<file path="config.mk">
export PLATFORM = ihp-sg13g2
export DESIGN_NAME = dpram_arbiter
export DESIGN_NICKNAME = d
export VERILOG_FILES = /design/src/rtl/dpram_arbiter.sv
export SDC_FILE = /design/constraint.sdc
export NUM_CORES = 1
export LEC_CHECK = 0
export ABC_AREA = 0
export BUFFER_PORTS_ARGS = -buffer_cell sg13g2_buf_4
export CORE_ASPECT_RATIO = 1.5
export CORE_MARGIN = 20
export CORE_UTILIZATION = 57
export DETAILED_ROUTE_END_ITERATION = 16
export PLACE_DENSITY = 0.81
export REMOVE_ABC_BUFFERS = 1
export SYNTH_ARGS = -nofsm -noshare
export SYNTH_HDL_FRONTEND = slang
export SYNTH_SLANG_ARGS = --single-unit
</file>
<file path="constraint.sdc">
create_clock -name clk -period 2.9 [get_ports clk]
set_input_delay 0.29 -clock clk [delete_from_list [all_inputs] [get_ports clk]]
set_output_delay 0.29 -clock clk [all_outputs]
set_load 0.02 [all_outputs]
</file>
<file path="src/rtl/dpram_arbiter.sv">
// Round-robin arbiter that shares both ports of a 64x8 dual-port RAM among NUM_REQ requesters.
// Define DPRAM_ARB_FIXED_PRIO_EN for fixed priority (index 0 highest) instead of round-robin.
module dpram_arbiter #(
    parameter int NUM_REQ = 4,
    parameter int ADDR_W  = 6,
    parameter int DATA_W  = 8
) (
    input  logic                      clk,
    input  logic                      rst_n,
    input  logic [NUM_REQ-1:0]        req_valid,
    input  logic [NUM_REQ-1:0]        req_we,
    input  logic [NUM_REQ*ADDR_W-1:0] req_addr,
    input  logic [NUM_REQ*DATA_W-1:0] req_wdata,
    output logic [NUM_REQ-1:0]        req_ready,
    output logic [NUM_REQ-1:0]        rsp_valid,
    output logic [DATA_W-1:0]         rsp_data,
    output logic [DATA_W-1:0]         rsp_data_b,
    output logic                      valid_a,
    output logic                      valid_b,
    output logic                      we_a,
    output logic                      we_b,
    output logic [ADDR_W-1:0]         addr_a,
    output logic [ADDR_W-1:0]         addr_b,
    output logic [DATA_W-1:0]         data_a,
    output logic [DATA_W-1:0]         data_b,
    input  logic                      ready_a,
    input  logic                      ready_b,
    input  logic [DATA_W-1:0]         q_a,
    input  logic [DATA_W-1:0]         q_b
);
    localparam int IDX_W = (NUM_REQ > 1) ? $clog2(NUM_REQ) : 1;

    typedef enum logic {
        SLOT_EMPTY = 1'b0,
        SLOT_PEND  = 1'b1
    } slot_state_t;

    slot_state_t        r_state_a, r_state_b, w_state_a_nxt, w_state_b_nxt;
    logic               r_we_a, r_we_b;
    logic [ADDR_W-1:0]  r_addr_a, r_addr_b;
    logic [DATA_W-1:0]  r_data_a, r_data_b;
    logic [IDX_W-1:0]   r_tag_a, r_tag_b;
    logic               r_ret_a, r_ret_b;
    logic [NUM_REQ-1:0] r_rsp_valid;

    logic               w_w0_found, w_w1_found;
    logic [IDX_W-1:0]   w_w0_idx, w_w1_idx, w_idx, w_start;
    logic               w_slot_free, w_grant_a, w_grant_b;
    logic               w_acc_rd_a, w_acc_rd_b;
    logic [NUM_REQ-1:0] w_rsp_nxt;

    function automatic logic [IDX_W-1:0] wrap_idx(input logic [IDX_W-1:0] base, input int k);
        int s;
        s = int'(base) + k;
        if (s >= NUM_REQ) s = s - NUM_REQ;
        else              s = s;
        return IDX_W'(s);
    endfunction

    function automatic logic conflict(input logic [ADDR_W-1:0] a0, input logic we0,
                                      input logic [ADDR_W-1:0] a1, input logic we1);
        return (a0 == a1) && (we0 || we1);
    endfunction

`ifdef DPRAM_ARB_FIXED_PRIO_EN
    assign w_start = {IDX_W{1'b0}};
`else
    logic [IDX_W-1:0] r_rr_ptr;

    // Round-robin pointer: one past the last requester granted this cycle.
    always_ff @(posedge clk) begin
        if (!rst_n)
            r_rr_ptr <= {IDX_W{1'b0}};
        else if (w_grant_a)
            r_rr_ptr <= w_grant_b ? wrap_idx(w_w1_idx, 1) : wrap_idx(w_w0_idx, 1);
        else
            r_rr_ptr <= r_rr_ptr;
    end
    assign w_start = r_rr_ptr;
`endif

    // Winner search, stall decision, grants and slot next-state.
    always_comb begin
        w_w0_found    = 1'b0;
        w_w1_found    = 1'b0;
        w_w0_idx      = {IDX_W{1'b0}};
        w_w1_idx      = {IDX_W{1'b0}};
        w_idx         = {IDX_W{1'b0}};
        req_ready     = {NUM_REQ{1'b0}};
        w_state_a_nxt = r_state_a;
        w_state_b_nxt = r_state_b;
        w_rsp_nxt     = {NUM_REQ{1'b0}};
        for (int k = 0; k < NUM_REQ; k++) begin
            w_idx = wrap_idx(w_start, k);
            if (req_valid[w_idx]) begin
                if (!w_w0_found) begin
                    w_w0_found = 1'b1;
                    w_w0_idx   = w_idx;
                end else if (!w_w1_found &&
                             !conflict(req_addr[w_w0_idx*ADDR_W +: ADDR_W], req_we[w_w0_idx],
                                       req_addr[w_idx*ADDR_W +: ADDR_W], req_we[w_idx])) begin
                    w_w1_found = 1'b1;
                    w_w1_idx   = w_idx;
                end else begin
                end
            end else begin
            end
        end
        // A slot can take a new command only if it is empty or draining this cycle.
        w_slot_free = ((r_state_a == SLOT_EMPTY) || ready_a) &&
                      ((r_state_b == SLOT_EMPTY) || ready_b);
        w_grant_a   = w_slot_free && w_w0_found;
        w_grant_b   = w_slot_free && w_w1_found;
        if (w_grant_a) req_ready[w_w0_idx] = 1'b1;
        else           req_ready = req_ready;
        if (w_grant_b) req_ready[w_w1_idx] = 1'b1;
        else           req_ready = req_ready;

        case (r_state_a)
            SLOT_EMPTY: w_state_a_nxt = w_grant_a ? SLOT_PEND : SLOT_EMPTY;
            SLOT_PEND:  w_state_a_nxt = (w_grant_a || !ready_a) ? SLOT_PEND : SLOT_EMPTY;
            default:    w_state_a_nxt = SLOT_EMPTY;
        endcase
        case (r_state_b)
            SLOT_EMPTY: w_state_b_nxt = w_grant_b ? SLOT_PEND : SLOT_EMPTY;
            SLOT_PEND:  w_state_b_nxt = (w_grant_b || !ready_b) ? SLOT_PEND : SLOT_EMPTY;
            default:    w_state_b_nxt = SLOT_EMPTY;
        endcase

        w_acc_rd_a = (r_state_a == SLOT_PEND) && ready_a && !r_we_a;
        w_acc_rd_b = (r_state_b == SLOT_PEND) && ready_b && !r_we_b;
        if (w_acc_rd_a) w_rsp_nxt[r_tag_a] = 1'b1;
        else            w_rsp_nxt = w_rsp_nxt;
        if (w_acc_rd_b) w_rsp_nxt[r_tag_b] = 1'b1;
        else            w_rsp_nxt = w_rsp_nxt;
    end

    // Slot command registers and read-return tracking.
    always_ff @(posedge clk) begin
        if (!rst_n) begin
            r_state_a   <= SLOT_EMPTY;
            r_state_b   <= SLOT_EMPTY;
            r_we_a      <= 1'b0;
            r_we_b      <= 1'b0;
            r_addr_a    <= {ADDR_W{1'b0}};
            r_addr_b    <= {ADDR_W{1'b0}};
            r_data_a    <= {DATA_W{1'b0}};
            r_data_b    <= {DATA_W{1'b0}};
            r_tag_a     <= {IDX_W{1'b0}};
            r_tag_b     <= {IDX_W{1'b0}};
            r_ret_a     <= 1'b0;
            r_ret_b     <= 1'b0;
            r_rsp_valid <= {NUM_REQ{1'b0}};
        end else begin
            r_state_a   <= w_state_a_nxt;
            r_state_b   <= w_state_b_nxt;
            r_ret_a     <= w_acc_rd_a;
            r_ret_b     <= w_acc_rd_b;
            r_rsp_valid <= w_rsp_nxt;
            if (w_grant_a) begin
                r_we_a   <= req_we[w_w0_idx];
                r_addr_a <= req_addr[w_w0_idx*ADDR_W +: ADDR_W];
                r_data_a <= req_wdata[w_w0_idx*DATA_W +: DATA_W];
                r_tag_a  <= w_w0_idx;
            end
            if (w_grant_b) begin
                r_we_b   <= req_we[w_w1_idx];
                r_addr_b <= req_addr[w_w1_idx*ADDR_W +: ADDR_W];
                r_data_b <= req_wdata[w_w1_idx*DATA_W +: DATA_W];
                r_tag_b  <= w_w1_idx;
            end
        end
    end

    assign valid_a    = (r_state_a == SLOT_PEND);
    assign valid_b    = (r_state_b == SLOT_PEND);
    assign we_a       = r_we_a;
    assign we_b       = r_we_b;
    assign addr_a     = r_addr_a;
    assign addr_b     = r_addr_b;
    assign data_a     = r_data_a;
    assign data_b     = r_data_b;
    assign rsp_valid  = r_rsp_valid;
    // Read data comes straight from the RAM and is zeroed when no read returns on that lane.
    assign rsp_data   = r_ret_a ? q_a : {DATA_W{1'b0}};
    assign rsp_data_b = r_ret_b ? q_b : {DATA_W{1'b0}};
endmodule

</file>
# Word-level counts from Yosys, hierarchy flattened
# Cells that the tools add are included.
[word_totals] wordCells=182 regBits=44
[op_classes] muxes=80 mul=8 bitwise=4 n_eq_ne=3 addsub=11 n_reduce_logical=31 order_cmp=21 n_shift=10
[ops] cell="$shiftx A24 B6 Y6" count=8
[ops] cell="$shiftx A32 B6 Y8" count=2
[ops] cell="$mux W2" count=23
[ops] cell="$lt A2 B3 Y1 const B" count=11
[ops] cell="$mux W1" count=33
[ops] cell="$mul A2 B2 Y4 const B" count=8
[ops] cell="$bmux W1 S2" count=12
[ops] cell="$eq A6 B6 Y1" count=3
[ops] cell="$logic_and A1 B1 Y1" count=16
[ops] cell="$mux W4" count=4
[ops] cell="$mux W8" count=2
[ops] cell="$ge A3 B3 Y1 const B" count=5
[ops] cell="$sub A2 B1 Y2 const B" count=6
[ops] cell="$add A2 B1 Y3 const B" count=3
[ops] cell="$demux W1 S2" count=4
[ops] cell="$ge A2 B1 Y1 const B" count=4
[ops] cell="$logic_not A1 Y1" count=8
[ops] cell="$or A4 B4 Y4" count=2
[ops] cell="$logic_or A1 B1 Y1" count=7
[ops] cell="$add A2 B2 Y3 const B" count=2
[ops] cell="$pmux W1 S2" count=2
[ops] cell="$ge A2 B3 Y1 const B" count=1
[ops] cell="$not A1 Y1" count=2

# Logic depth before layout (Yosys ltp)
# Gate-level depths: netlist of run 1.
[depth] ltp_word=28 mapped_depth=18 depth_no_buf=12

# Least setup slack after synthesis of run 1
# OpenSTA, ideal clock, no wires.
[synth_timing] path_type="input-to-output" from="input req_valid[1]" to="output req_ready[2]" stages=15 setup_slack_ns=0.495 t_arrival_ns=2.115 path_buffers=6 required_time_ns=2.610 cell_sequence="buf_8 > nor2b_1 > buf_4 > or3_1 > buf_4 > mux4_1 > xnor2_1 > nor4_2 > a221oi_1 > a221oi_1 > buf_4 > buf_4 > buf_2 > nand3_1 > o21ai_1"
[synth_between] elab_chain_len=26
[synth_lines] item="from (decl)" line="10" text="input logic [NUM_REQ-1:0] req_valid,"
[synth_lines] item="$bmux W1 S2" line="95" text="if (req_valid[w_idx]) begin"
[synth_lines] item="$mux W1 (implied by the code)" line="95"
[synth_lines] item="$mux W2" line="95"
[synth_lines] item="$mul A2 B2 Y4 or $bmux W1 S2 (tied branches)" line="100" text="!conflict(req_addr[w_w0_idx*ADDR_W +: ADDR_W], req_we[w_w0_idx],"
[synth_lines] item="$shiftx A24 B6 Y6 or $mux W1 (tied branches)" line="100"
[synth_lines] item="$eq A6 B6 Y1 or $logic_or A1 B1 Y1 (tied branches)" line="62" text="return (a0 == a1) && (we0 || we1);"
[synth_lines] item="$logic_and A1 B1 Y1" line="62"
[synth_lines] item="$mux W1" line="99" text="end else if (!w_w1_found &&"
[synth_lines] item="[10 not listed]"
[synth_lines] item="$mux W2" line="96" text="if (!w_w0_found) begin"
[synth_lines] item="$mux W2" line="95"
[synth_lines] item="$lt A2 B3 Y1 (implied by the code) or $ge A2 B1 Y1 (tied branches)" line="116" text="if (w_grant_b) req_ready[w_w1_idx] = 1'b1;"
[synth_lines] item="$logic_and A1 B1 Y1 (implied by the code)" line="116"
[synth_lines] item="$mux W1 (implied by the code)" line="116"
[synth_lines] item="$demux W1 S2" line="116"
[synth_lines] item="$or A4 B4 Y4 (no line)"
[synth_lines] item="$mux W4 (*)" line="116"
[synth_lines] item="to (decl)" line="14" text="output logic [NUM_REQ-1:0] req_ready,"
# Mark *: on every way between the ends. The rest lies on a longest branch, timed or not. The select of a mux whose other input is x is not followed.

# Final worst setup path of run 1
[layout_timing] from="input req_valid[3]" to="output req_ready[3]"
# Same word-level chain as after synthesis.

==> impl_metrics.ini, run 1 <==
[logic_synthesis]
synth_area_mm2 = 0.00922
synth_top_area_frac = 0.234
ys_top_cells_by_count = o21ai_1, nor2_1, a21oi_1
synth_most_common_cell = o21ai_1
synth.area.top_cells = dfrbpq_1, mux4_1, o21ai_1
yosysTopAreaCell = dfrbpq_1
syn_area_per_cell_um2 = 15.0
synth-seq-area-share = 0.234
yosys_warnings = 1
synth_top_flop_cell = dfrbpq_1
syn_inst = 616
ys_seq_elements = 44
synthDistinctLibCells = 39

[timing]
drv_fanout = 0
finalHoldViolations = 0
drv_slew = 0
fin_crit_ps = 2830
tns_ps = 0
setup_viol = 0
fin_crit_sh = 0.976
tightest_slew_ps = 310
clock_skew_ps = 5.46
fmax_mhz = 353
slew_headroom = 0.876
finalWorstSetupSlack_ps = 70.5

[drt]
ant_nets = 0
vias = 5648
drt-total-wl_um = 25900
wire_per_inst_um = 31.4
drt_iter0_drc = 673
drt_first_pass_iters = 5
drc = 0
viasPerCell = 6.85

[clocking]
cts_tree = built
cts_root_buf = buf_8
cts_buffers = 9
htree_levels = 3
insertion_delay_ps = 180
clkTransAtPathRegs_ps = 30
clock-sinks = 44
clockBufferDepth = 2
postCtsHoldBufs = 0

[die]
core.rowCount = 40
initial_core_util = 0.591
die_area_mm2 = 0.0281
design.core.area_mm2 = 0.0156
ios = 140
nWellTaps = 0
dieWidth_um = 144
die_h_um = 196

[placement]
portBuffers = 139
placedCellCount = 799
gp_congestion = 0.559
hpwl_um = 21300
dp_slack_ps = 32.8

[power_and_ir_drop]
power_density_mw_per_mm2 = 364
irDropWorstVdd_mv = 3.82
finalPower_uw = 4270
leakagePower_uw = 0.332

[grt]
grt_max_degree = 9
gr-total-overflow = 0
grt_use_total = 0.121
antenna_found_initial = 0
grt_pass1_wl_um = 38100
grt_pass1_vias = 5204

[final_layout]
seqCellArea_mm2 = 0.00216
final_nets = 907
antenna_cells = 0
drive_above_1_share = 0.233
area_growth_pct = 27.2
fillers = 700
finalNonFillerCells = 825
fin_util = 0.751
multiInputGateArea_mm2 = 0.00601

[critical_path]
cp_max_fo = 8
worst-setup-path-type = primary input to output pin
worstPathRequired_ps = 2610
arrival_ps = 2540
end_kind = output pin
reg2reg_depth = 15
crit_path_start_kind = primary input

[flow_run]
drv_cap = 0

[run_status]
status = complete, no violations

[min_path]
holdPathStages = 3
min_path_type = primary input to register
-- metrics by stage --
stage	area [um2]	hold WS [ps]
after floorplan	8640	306
after global placement	11300	329
after detailed placement	11300	339
after CTS	11600	275
after global routing	11700	286
final	11700	285
-- cell usage in the layout (no fill, tap or decap), drive strengths merged --
cell	n
nand2b	16
nand4	2
nand3b	13
or3	8
nor2	53
inv	40
mux2	19
and2	29
xor2	6
a21o	5
dfrbpq	44
o21ai	58
or4	1
or2	5
a22oi	19
nor2b	27
xnor2	14
a21oi	48
and3	1
tiehi	44
nand2	19
a221oi	32
mux4	45
nor3	22
buf	244
nand3	7
nor4	4
-- registers in the layout (all words and copies together) (netlist names), 2 cells and up --
name / count
r_tag_a: 2
data_a: 8
r_rr_ptr: 2
addr_b: 6
r_tag_b: 2
addr_a: 6
data_b: 8
rsp_valid: 4
-- layout make-up --
class	count	area share
clock buffers	9	0.0181
tie cells	44	0.0272
multi-input cells	453	0.513
flip-flops and latches	44	0.184
repair buffers	235	0.239
inverters	36	0.0169
clock inverters	4	0.00186
-- layer usage --
layer | vias up | wire length (um) | global-route usage
Metal2 | 2567 | 13500 | 0.343
Metal3 | 392 | 9580 | 0.150
Metal1 | 2679 | - | -
Metal4 | 10 | 2780 | 0.0126
Metal5 | - | 32 | 0
-- logic make-up after synthesis --
group,after synthesis,synth area share
compound gates,162,0.185
xor+xnor,20,0.0315
buf+inv,118,0.118
flops,44,0.234
mux,64,0.223
other cells,1,0.000788
simple gates,207,0.208
-- critical path, cell delays in order --
cell	delay [ps]
buf_4	80
buf_1	100
buf_1	110
nand2b_1	240
a221oi_1	260
xor2_1	160
nand3_1	120
a221oi_1	250
a21oi_2	140
nor2_2	120
a221oi_1	150
buf_8	120
or3_2	210
nand2_1	70
buf_4	110
-- power breakdown --
part	switching, uW	internal (uW)
sequential	85.1	1060
clock	165	232
combinational	1360	1370
-- final timing paths --
check / slack, ps / end / from
min: 280 / data_b[4] / req_wdata[28]
max reg2reg: 190 / data_b[2] / r_rr_ptr[1]
max: 70 / req_ready[3] / req_valid[3]
min reg2reg: 350 / data_a[6] / data_a[6]
-- repair_timing --
| item | 4_1_cts | 5_1_grt |
|---|---|---|
| endpoints found under the hold margin | 0 | 0 |
| pin swaps | 1 | 8 |
| setup buffers | 0 | 13 |
| resized for setup | 8 | 19 |
| setup endpoints to repair | 4 | 16 |
(Power assumes the default switching activity.)
==> run 2, diff against run 1 <==
CORE_UTILIZATION = 34   (was 57)
PLACE_DENSITY = 0.52   (was 0.81)
==> impl_metrics.ini, run 2 (synthesized netlist as in run 1, its figures left out) <==
[run_status]
status = complete, no violations

[grt]
gr-total-overflow = 0
grt_pass1_vias = 5336
grt_use_total = 0.0880
grt_max_degree = 9
antenna_found_initial = 0
grt_pass1_wl_um = 41400

[die]
initial_core_util = 0.350
die_area_mm2 = 0.0421
design.core.area_mm2 = 0.0263
ios = 140
dieWidth_um = 174
die_h_um = 242
core.rowCount = 52
nWellTaps = 0

[critical_path]
worstReg2RegStart = r_rr_ptr[0]
reg2reg_depth = 16
crit_path_start_kind = register
worst-setup-path-type = register to output pin
worstPathRequired_ps = 2610
crit_path_frequent_cell = a221oi_1
cp_max_fo = 7
slowest_stage = dfrbpq_2
crit_path_max_incr_delay_ps = 220
end_kind = output pin
startpoint = r_rr_ptr[0]
arrival_ps = 2410
crit_chain = buf_4 > buf_1 > and2_2 > nand2_1 > a221oi_1 > a221oi_1 > xnor2_1 > nor3_2 > a22oi_1 > nor3_1 > a221oi_1 > buf_2 > nand2b_1 > o21ai_1 > buf_4

[placement]
portBuffers = 139
place_area_mm2 = 0.0114
hpwl_um = 23600
gp_congestion = 0.596

[clocking]
clockBufferDepth = 2
insertion_delay_ps = 180
clkTransAtPathRegs_ps = 40
cts_tree = built
cts_root_buf = buf_8
clock-sinks = 44
cts_buffers = 9
htree_levels = 3

[final_layout]
postLayoutCellArea_mm2 = 0.0119
drive_above_1_share = 0.239
seqCellArea_mm2 = 0.00216
area_growth_pct = 28.8
antenna_cells = 0
final_common_cell = buf_4
multiInputGateArea_mm2 = 0.00601
final_nets = 915
fillers = 1682
final_cell_mix = buf_4, buf_1, o21ai_1

[power_and_ir_drop]
power_density_mw_per_mm2 = 372
p_switching_uw = 1670
internal-power_uw = 2740
finalPower_uw = 4410
irDropWorstVdd_mv = 6.88
combPwrFrac = 0.647
switching_share = 0.379
seqPwrFrac = 0.259
leakagePower_uw = 0.968
clkPwrFrac = 0.093

[drt]
drt-total-wl_um = 28500
viasPerCell = 6.54
drc = 0
vias = 5449
ant_nets = 0
drt_first_pass_iters = 5
wire_per_inst_um = 34.2
drt_iter0_drc = 464

[min_path]
hold_start = req_wdata[28]
min_path_type = primary input to register
holdPathStages = 3

[timing]
tns_ps = 0
setup_viol = 0
fmax_mhz = 370
tightest_slew_ps = 422
drv_fanout = 0
fin_crit_sh = 0.932
clock_skew_ps = 7.10
fin_crit_ps = 2700
slew_headroom = 0.832
drv_slew = 0
finalHoldViolations = 0

[flow_run]
drv_cap = 0
-- run 2: changes by cell type in the layout (fill, tap and decap cells not counted), moves of 2 or more --
cell	before	now
buf_8	11	17
buf_1	77	79
buf_2	13	15
buf_4	143	141
nand2b_1	13	11
nand2b_2	3	5
-- run 2: cell type report --
class / count / area share
clock inverters: 4 / 0.00183
clock buffers: 9 / 0.0179
repair buffers: 243 / 0.248
multi-input cells: 453 / 0.507
inverters: 36 / 0.0168
tie cells: 44 / 0.0269
flip-flops and latches: 44 / 0.182
-- run 2: power by group through the flow --
stage / combinational, uW / sequential, uW / clock [uW]
5_1_grt: 3060 / 1160 / 447
2_1_floorplan: 1700 / 1280 / 0
6_report: 2860 / 1140 / 412
4_1_cts: 2780 / 1140 / 424
3_3_place_gp: 2750 / 1150 / 0
3_5_place_dp: 2770 / 1150 / 0
-- run 2: critical path, delay by kind of cell (launching register included) --
family / cells / cell delay [ps]
flip-flops: 1 / 220
XOR/XNOR: 1 / 170
buffers and inverters: 4 / 560
AND/OR/NAND/NOR: 5 / 610
AO/OA/AOI/OAI: 5 / 680
-- run 2: metrics by stage --
stage / worst slack (ps) / util / hold slack, ps / cells
after detailed placement: 94.8 / 0.434 / 330 / 804
after CTS: 2.04 / 0.443 / 273 / 817
after global routing: -3.31 / 0.451 / 265 / 833
final: 197 / 0.451 / 290 / 833
after global placement: 139 / 0.434 / 328 / 804
after floorplan: -1230 / - / 306 / 577
-- run 2: path summary, 6_finish.rpt --
check                               endpoint  slack (ps)
worst max register to register     data_b[6]         240
worst max-delay path            req_ready[1]         200
worst min register to register    r_tag_a[1]         340
worst min-delay path               data_b[4]         290
-- run 2: layer usage --
metal / vias to the layer above / GRT usage / wire, um
Metal3: 213 / 0.123 / 11500
Metal2: 2546 / 0.237 / 15300
Metal4: 4 / 0.00687 / 1740
Metal5: - / 0 / 16
Metal1: 2686 / - / -
-- run 2: what timing repair did --
item                                    CTS  global route
setup buffers                             0            16
endpoints found under the setup margin    4            13
gates resized for setup                   2            23
pin swaps                                 0            16
hold buffers                              0             0
==> run 3, diff against run 2 <==
clock period = 2.7 ns   (was 2.9 ns; I/O delays follow)
==> impl_metrics.ini, run 3 (synthesized netlist as in run 1, its figures left out) <==
[clocking]
insertion_delay_ps = 180
cts_root_buf = buf_8
cts_buffers = 9
postCtsHoldBufs = 0
clock-sinks = 44
htree_levels = 3
clockBufferDepth = 2
clkTransAtPathRegs_ps = 30
cts_tree = built

[timing]
finalHoldViolations = 0
drv_slew = 0
rsz0062_at_grt = true
fmax_mhz = 369
clock_skew_ps = 5.34
slew_headroom = 0.849
finalWorstSetupSlack_ps = -9.64
setup_viol = 1
fin_crit_sh = 1.00
whs_ps = 269
fin_crit_ps = 2710
tightest_slew_ps = 380
drv_fanout = 0

[die]
dieWidth_um = 174
die_area_mm2 = 0.0421
core.rowCount = 52
die_h_um = 242
nWellTaps = 0
initial_core_util = 0.350
design.core.area_mm2 = 0.0263
ios = 140

[critical_path]
timing.rr.end = addr_b[3]
reg2reg_depth = 18
cp_max_fo = 6
worst-setup-path-type = register to output pin
crit_path_start_kind = register
startpoint = r_rr_ptr[1]
worstPathRequired_ps = 2430
arrival_ps = 2440
worstReg2RegStart = r_rr_ptr[1]
end_kind = output pin
ff2ff_setup_slack_ps = 20

[drt]
viasPerCell = 6.44
ant_nets = 0
dr_wl_metal3_um = 11300
drt_iter0_drc = 427
vias = 5648
wire_per_inst_um = 32.2
drc = 0
drt-metal2-wl_um = 15500
drt_first_pass_iters = 5
drt-total-wl_um = 28200
metal4_length_um = 1500

[final_layout]
antenna_cells = 0
final_common_cell = buf_4
final_cell_mix = buf_4, buf_1, o21ai_1
final_nets = 959
area_growth_pct = 34.8
drive_above_1_share = 0.249

[grt]
grt_pass1_wl_um = 41800
grt_use_total = 0.0884
antenna_found_initial = 0
gr-total-overflow = 0
grt_max_degree = 9
grt_pass1_vias = 5577

[placement]
dp_slack_ps = -26.5
portBuffers = 139
gp_congestion = 0.596
hpwl_um = 23300

[min_path]
min_path_type = primary input to register
hold_end = data_b[7]
hold_start = req_wdata[31]
holdPathStages = 3

[run_status]
status = finished with violations
violations = setup timing

[power_and_ir_drop]
power_density_mw_per_mm2 = 406
leakagePower_uw = 0.943
irDropWorstVdd_mv = 10.1

[flow_run]
drv_cap = 0
[run 3: where the power goes]
group          internal (uW)  switching (uW)
clock network            250             183
registers               1140            87.9
logic                   1800            1580
total                   3190            1850
[run 3: timing repair]
| item | in CTS | in global routing |
|---|---|---|
| resized for setup | 11 | 30 |
| setup endpoints to repair | 10 | 20 |
| pin swaps | 13 | 34 |
| setup buffers | 14 | 25 |
[run 3: worst max-delay path, cell delays in order, from the launching register on]
cell	delay, ps
dfrbpq_2	220
buf_8	100
buf_16	70
o21ai_1	90
buf_8	110
buf_1	70
a221oi_1	220
xor2_1	180
nand3_1	140
a221oi_1	240
a21oi_2	130
nor2_2	90
a221oi_1	110
buf_4	120
nand2b_1	80
o21ai_1	140
buf_4	150
[run 3: worst max path at each step]
| stage | to | slack [ps] |
|---|---|---|
| floorplan | addr_b[0] | -1430 |
| global placement | req_ready[1] | 3 |
| detailed placement | req_ready[1] | -30 |
| CTS | req_ready[1] | 2 |
| global route | req_ready[1] | -170 |
| finish | req_ready[1] | -10 |
[run 3: per-stage QoR]
| step | total power [uW] | util | cells | area [um2] | setup TNS [ps] |
|---|---|---|---|---|---|
| floorplan | 3200 | - | 577 | 8640 | -36880 |
| detailed placement | 4320 | 0.443 | 827 | 11700 | -26.5 |
| global route | 5330 | 0.472 | 877 | 12400 | -2130 |
| finish | 5040 | 0.472 | 877 | 12400 | -9.64 |
| CTS | 4840 | 0.458 | 854 | 12100 | 0 |
| global placement | 4300 | 0.443 | 827 | 11700 | 0 |
[run 3: layout make-up]
type	instances	area, um2
Fill cell	1643	13900
Multi-Input combinational cell	453	6040
Timing Repair Buffer	287	3480
Sequential cell	44	2160
Tie cell	44	319
Clock buffer	9	212
Inverter	36	198
Clock inverter	4	21.8
[run 3: routing by layer]
metal,part of all wire,GRT usage,vias to the layer above
Metal5,0,0,-
Metal4,0.053,0.00838,0
Metal3,0.40,0.121,202
Metal2,0.55,0.240,2664
Metal1,-,-,2782
